<file path="config.mk">
export PLATFORM = asap7
export DESIGN_NAME = add_accum_flat
export DESIGN_NICKNAME = d
export VERILOG_FILES = /design/src/rtl/add_accum_if.sv /design/src/rtl/add_accum.sv /design/src/flat_wrapper.sv
export SDC_FILE = /design/constraint.sdc
export NUM_CORES = 1
export LEC_CHECK = 0
export ABC_CLOCK_PERIOD_IN_PS = 342
export BUFFER_PORTS_ARGS = -buffer_cell BUFx2_ASAP7_75t_R
export CAP_MARGIN = 10
export CORE_MARGIN = 1
export CORE_UTILIZATION = 56
export CORNER = BC
export DETAILED_ROUTE_END_ITERATION = 8
export GPL_ROUTABILITY_DRIVEN = 1
export PLACE_DENSITY = 0.85
export SLEW_MARGIN = 10
export SYNTH_ARGS = -nofsm -noshare
export SYNTH_HDL_FRONTEND = slang
export SYNTH_SLANG_ARGS = --single-unit
export TNS_END_PERCENT = 20
</file>
<file path="constraint.sdc">
# times in ps, capacitances in fF
create_clock -name clk -period 342 [get_ports clk]
set_clock_uncertainty 10 [all_clocks]
set_input_delay 0 -clock clk [delete_from_list [all_inputs] [get_ports clk]]
set_output_delay 0 -clock clk [all_outputs]
set_load 3 [all_outputs]
</file>
<file path="src/rtl/add_accum_if.sv">
// Handshake bundle for add_accum: adder-result input side and batch-result output side.
// master drives samples and consumes results; slave is the accumulator.
interface add_accum_if #(
    parameter int WIDTH     = 8,
    parameter int ACC_WIDTH = 16,
    parameter int COUNT     = 4
);
    localparam int CNT_W = $clog2(COUNT + 1);

    logic                 in_valid;
    logic                 in_ready;
    logic [WIDTH-1:0]     sum;
    logic                 cout;
    logic                 out_valid;
    logic                 out_ready;
    logic [ACC_WIDTH-1:0] acc_out;
    logic [CNT_W-1:0]     out_count;
    logic                 ovf;

    modport master (
        output in_valid, sum, cout, out_ready,
        input  in_ready, out_valid, acc_out, out_count, ovf
    );

    modport slave (
        input  in_valid, sum, cout, out_ready,
        output in_ready, out_valid, acc_out, out_count, ovf
    );
endinterface

</file>
<file path="src/rtl/add_accum.sv">
// Batch accumulator for {cout,sum} adder results; presents total, count and sticky overflow.
// Optional macro ADD_ACCUM_SATURATE_EN clamps the total at all-ones on overflow instead of wrapping.
module add_accum #(
    parameter int WIDTH     = 8,
    parameter int ACC_WIDTH = 16,
    parameter int COUNT     = 4
) (
    input  logic       clk,
    input  logic       rst,
    add_accum_if.slave bus
);
    localparam int CNT_W = $clog2(COUNT + 1);
    localparam int SUM_W = ACC_WIDTH + 1;

    localparam logic [0:0] ACC  = 1'b0;
    localparam logic [0:0] DONE = 1'b1;

    logic [0:0]           state, state_nxt;
    logic [ACC_WIDTH-1:0] acc, acc_nxt;
    logic [CNT_W-1:0]     cnt, cnt_nxt;
    logic                 ovf, ovf_nxt;
    logic [SUM_W-1:0]     total;
    logic                 accept;
    logic                 release_batch;
    logic                 last;

    assign accept        = bus.in_valid && (state == ACC);
    assign release_batch = bus.out_ready && (state == DONE);
    assign last          = (cnt == CNT_W'(COUNT - 1));

    // One extra bit so the carry out of the top accumulator bit flags overflow.
    assign total = {1'b0, acc} + SUM_W'({bus.cout, bus.sum});

    always_comb begin
        state_nxt = state;
        acc_nxt   = acc;
        cnt_nxt   = cnt;
        ovf_nxt   = ovf;
        if (accept) begin
`ifdef ADD_ACCUM_SATURATE_EN
            acc_nxt = (total[ACC_WIDTH] || ovf) ? '1 : total[ACC_WIDTH-1:0];
`else
            acc_nxt = total[ACC_WIDTH-1:0];
`endif
            cnt_nxt = cnt + CNT_W'(1);
            ovf_nxt = ovf | total[ACC_WIDTH];
            if (last) begin
                state_nxt = DONE;
            end
        end else if (release_batch) begin
            acc_nxt   = '0;
            cnt_nxt   = '0;
            ovf_nxt   = 1'b0;
            state_nxt = ACC;
        end
    end

    always_ff @(posedge clk) begin
        if (rst) begin
            state <= ACC;
            acc   <= '0;
            cnt   <= '0;
            ovf   <= 1'b0;
        end else begin
            state <= state_nxt;
            acc   <= acc_nxt;
            cnt   <= cnt_nxt;
            ovf   <= ovf_nxt;
        end
    end

    assign bus.in_ready  = (state == ACC);
    assign bus.out_valid = (state == DONE);
    assign bus.acc_out   = acc;
    assign bus.out_count = cnt;
    assign bus.ovf       = ovf;
endmodule

</file>
<file path="src/flat_wrapper.sv">
// flat-port wrapper written by rule: the top's interface ports become plain ports
module add_accum_flat 
#(
    parameter int WIDTH     = 8,
    parameter int ACC_WIDTH = 16,
    parameter int COUNT     = 4
)
  (clk, rst, bus_in_valid, bus_sum, bus_cout, bus_out_ready, bus_in_ready, bus_out_valid, bus_acc_out, bus_out_count, bus_ovf);
  add_accum_if #(.WIDTH(WIDTH), .ACC_WIDTH(ACC_WIDTH), .COUNT(COUNT)) bus_i ();
  input  logic clk;
  input  logic rst;
  input wire logic [$bits(bus_i.in_valid)-1:0] bus_in_valid;
  input wire logic [$bits(bus_i.sum)-1:0] bus_sum;
  input wire logic [$bits(bus_i.cout)-1:0] bus_cout;
  input wire logic [$bits(bus_i.out_ready)-1:0] bus_out_ready;
  output wire logic [$bits(bus_i.in_ready)-1:0] bus_in_ready;
  output wire logic [$bits(bus_i.out_valid)-1:0] bus_out_valid;
  output wire logic [$bits(bus_i.acc_out)-1:0] bus_acc_out;
  output wire logic [$bits(bus_i.out_count)-1:0] bus_out_count;
  output wire logic [$bits(bus_i.ovf)-1:0] bus_ovf;
  assign bus_i.in_valid = bus_in_valid;
  assign bus_i.sum = bus_sum;
  assign bus_i.cout = bus_cout;
  assign bus_i.out_ready = bus_out_ready;
  assign bus_in_ready = bus_i.in_ready;
  assign bus_out_valid = bus_i.out_valid;
  assign bus_acc_out = bus_i.acc_out;
  assign bus_out_count = bus_i.out_count;
  assign bus_ovf = bus_i.ovf;
  add_accum #(.WIDTH(WIDTH), .ACC_WIDTH(ACC_WIDTH), .COUNT(COUNT)) u_core (.clk(clk), .rst(rst), .bus(bus_i));
endmodule
</file>
=== Word-level counts from Yosys, hierarchy flattened ===
Cells that the tools add are included.

* Flip-flop bits (word level): 21
* Output and inout bits: 22

* Add/sub/neg operators: 2
* Equal/unequal tests: 2
* Mux-type cells: 8
* Bitwise gates (word level): 2
* Reductions and logical operators: 4

{| class="wikitable"
|+ Operators with widths
! operator !! count
|-
| $mux 16 || 2
|-
| $add 16x9->17 || 1
|-
| $mux 3 || 2
|-
| $mux 1 || 4
|-
| $add 3x1->3 const B || 1
|-
| $eq 3x2->1 const B || 1
|-
| $logic_and 1x1->1 || 2
|-
| $ne 2x2->1 const B || 1
|-
| $reduce_and 2->1 || 1
|-
| $reduce_bool 2->1 || 1
|-
| $not 1->1 || 1
|-
| $or 1x1->1 || 1
|}

=== Depth between registers and ports, before layout ===
* Depth after elaboration: 4
* Mapped depth: 10

=== Worst setup path after synthesis ===
OpenSTA, ideal clock, no wires.

* Kind: register -> register
* Start: register u_core.acc[0], in the netlist u_core.bus.acc_out[0]
* End: register u_core.acc[12], in the netlist u_core.bus.acc_out[12]
* Setup time: 14.6 ps
* Arrival: 238.3 ps
* Required time: 317.4 ps
* Path slack: 79.1 ps
* Stages on the path, launching flop included: 11
* Path buffers: 1
* Cell sequence: DFFHQNx1 > INVx1 > AND2x2 > FAx1 > MAJx2 > MAJx2 > OA21x2 > OA21x2 > BUFx6f > OR5x1 > OAI21x1

* Longest elaborated chain between the ends: 2

{| class="wikitable"
|+ Ends and longest elaborated chain
! what !! line !! source
|-
| start, declared || add_accum.sv:19 || <nowiki>logic [ACC_WIDTH-1:0] acc, acc_nxt;</nowiki>
|-
| start signal, assigned || add_accum.sv:66 || <nowiki>acc <= acc_nxt;</nowiki>
|-
| $add 16x9->17 || add_accum.sv:32 || <nowiki>assign total = {1'b0, acc} + SUM_W'({bus.cout, bus.sum});</nowiki>
|-
| $mux 16 || add_accum.sv:39 || <nowiki>if (accept) begin</nowiki>
|}

No other way between the ends.
A chain may end at the register's enable or synchronous reset.

=== Final worst setup path ===
Ends and elaborated chain as after synthesis.

==> results by group <==
Run status
  • Run status: completed

Routing
  • WL M2: between 150 and 200 um
  • Routed Antenna Nets: 0
  • Vias per Instance: between 6 and 7
  • First-pass DRT Iterations: 2
  • DRC Markers: 0
  • Drt first-iter violations: 16
  • Routed wl M3: ~220 um
  • M4 Routed Length: 45 um
  • Drt wl/cell: 1.53 um
  • Final WL: approximately 450 um
  • Via count: approximately 1900

Run
  • Max cap viols: 0

Logic synthesis
  • Register area share after synthesis: 0.261
  • Synthesized Nets: 220
  • Distinct cell type count after synthesis: 37
  • Yosys warns: 1
  • Post-Syn Area: around 24 um^2
  • Synth Register Bits: 21
  • Mean Syn Cell Area: 0.114 um^2
  • Synth Instances: 206

Clock network
  • CTS Buf Count: 3
  • CTS tree: done
  • CTS clk-pin slew, worst paths: approximately 29 ps
  • Htree depth: 1
  • Clock Latency Late Sink: approximately 36 ps
  • Deepest clock path buffer count: 2
  • Clock Sinks: 21
  • CTS root buffer: BUFx2

Finish
  • Filler Cell Count: 240
  • Nets: 264
  • Share of cells above drive strength 1: 0.410
  • Area grow syn2layout: 19.4%
  • Final core occ: 0.703
  • Antenna Cells: 0

Floorplan
  • Initial Util: 0.589
  • Die height: ~8.5 um
  • Core area: ~40 um^2
  • IO Pins: 35
  • DIE WIDTH: 8.48 um
  • Die footprint: roughly 72 um^2
  • Row count: 23

Timing
  • Fin Hold WS: approximately 1.3 ps
  • Max Slew Vio Count: 0
  • Relative slew margins: 0.744
  • TNS Setup: 0 ps
  • Unrepaired setup endpoints after global routing: false
  • Final hold violation count: 0
  • Period utilisation layout: 0.754
  • Final count of negative-setup-slack endpoints: 0
  • Fin crit period: 258 ps
  • Worst Max-Slew Pin Slew: 82.0 ps
  • Max Clock Freq: about 3900 MHz

Power and ir drop
  • PD cells: 9750 nW/um^2
  • Total power: 0.274 mW
  • Leakage Power: about 18 nW
  • Peak supply drop: roughly 0.0032 V

GRT
  • GR Layer Usage M4: 0.0280
  • Pin count of the biggest net entering global routing: 19
  • Total Routing Usage GR: 0.0816
  • First-pass GRT wire length: around 740 um
  • M2 Use GR: 0.170
  • Most Used Layer, Global Route: M3
  • M3 Use GR: 0.172
  • Gr ovfl total: 0
  • Vias in the first global route: 1796

Setup path
  • Critical-path top delay cell: DFFHQNx1
  • Worst path top cell family by delay: adder cells
  • Setup CP Type: reg -> reg
  • CP arrival: roughly 270 ps
  • Crit-path max cell delay: 49 ps
  • Worst endpoint required time: about 360 ps
  • Worst path cell trace: INVx1, AND2x2, FAx1, MAJx2, MAJx2, OA21x2, OA21x2, OR5x1, OAI21x1
  • Reg2Reg Setup Slack: 84 ps
  • Startpoint types: flop
  • Worst Setup End Kind: flop
  • Crit-path max FO: 7
  • WP buf/inv: 1

Place
  • Placer Congestion: around 0.5
  • Port bufs: 34
  • DP Wirelength: about 340 um

Min path
  • Hold Path Class: in -> reg
[flip-flops by register name (all words and copies together) (netlist names)]
register and count:
u_core.bus.acc_out 16, u_core.bus.out_count 3, u_core.bus.out_valid 1, u_core.bus.ovf 1
[synth_stat cells (all sizes together)]
cell type,number,area share
AND3,6,0.022
OA211,2,0.0099
MAJ,4,0.022
NOR2,13,0.051
OA222,1,0.0074
AOI221,1,0.0087
NAND2,12,0.045
AOI21,7,0.035
XOR2,3,0.020
OAI22,4,0.025
OA22,1,0.0062
OR2,3,0.011
DFFHQN,21,0.26
OAI21,6,0.030
XNOR2,6,0.041
AOI211,1,0.0074
NOR3,1,0.0068
AOI22,1,0.0062
OR5,2,0.0099
AND4,3,0.013
FA,1,0.0087
AND2,11,0.043
INV,37,0.073
BUF,10,0.035
OA221,1,0.0099
OR3,21,0.079
AO21,8,0.030
AO32,2,0.0099
OR4,5,0.022
OA21,12,0.052
[power by group]
part	internal, mW	switching [mW]
Sequential	0.100	0.00855
Combinational	0.0496	0.0518
Clock	0.0318	0.0313
[layout by cell type (no fill, tap or decap), types with 2 or more instances in the layout]
master / instances
OA21x2: 12
DFFHQNx1: 21
AND2x2: 10
AND4x1: 3
OR3x1: 20
INVx2: 2
INVx1: 34
OR2x2: 3
AND3x1: 6
AOI21x1: 7
AO21x1: 8
OR4x1: 5
AO32x1: 2
OA211x2: 2
OAI21x1: 6
BUFx2: 51
NAND2x1: 12
NOR2x1: 12
XNOR2x2: 6
XOR2x2: 3
OAI22x1: 4
OR5x1: 2
MAJx2: 4
[metrics by stage]
step | instance area, um^2 | std cells | setup slack, ps
after detailed placement | 26.6 | 277 | 86.5
after floorplan | 23.5 | 206 | 79.1
after CTS | 28.1 | 295 | 84.3
after global routing | 28.1 | 295 | 76.1
final | 28.1 | 295 | 84.1
after global placement | 26.6 | 277 | 90.7
[area by class of cell]
| type | instances | area (um^2) | area share |
|---|---|---|---|
| sequential | 21 | 6.12 | 0.218 |
| multi-input combinational | 138 | 14.9 | 0.529 |
| inverter | 37 | 1.71 | 0.0608 |
| clock buffer | 4 | 0.452 | 0.0161 |
| tap | 46 | 1.34 | 0.0478 |
| timing repair buffer | 49 | 3.59 | 0.128 |
[metal layers]
| layer | up-vias | part of all wire |
|---|---|---|
| M5 | 0 | 0.033 |
| M6 | 0 | 0 |
| M3 | 96 | 0.49 |
| M1 | 775 | - |
| M4 | 21 | 0.10 |
| M7 | - | 0 |
| M2 | 1026 | 0.38 |
[worst min-delay path, cell delays in order]
cell	delay (ps)
BUFx2	10
BUFx2	14
OA21x2	16
NOR2x1	6
OA21x2	16
[worst paths after layout]
path,depth (start not counted),start,to
max,9,u_core.bus.acc_out[0],u_core.bus.acc_out[12]
min,5,bus_sum[0],u_core.bus.acc_out[0]
max reg2reg,9,u_core.bus.acc_out[0],u_core.bus.acc_out[12]
min reg2reg,1,u_core.bus.ovf,u_core.bus.ovf
[repair_timing]
item,4_1_cts,5_1_grt
endpoints found under the hold margin,16,0
hold buffers,14,0
setup buffers,0,0
resized for setup,0,0
[logic make-up after synthesis]
group,share of synthesized area
AO/OA/AOI/OAI,0.237
adder cells (fa/ha/maj),0.0310
buffers and inverters,0.107
flip-flops,0.261
XOR/XNOR,0.0614
AND/OR/NAND/NOR,0.303
No activity file was read; power rests on OpenSTA's default activity.
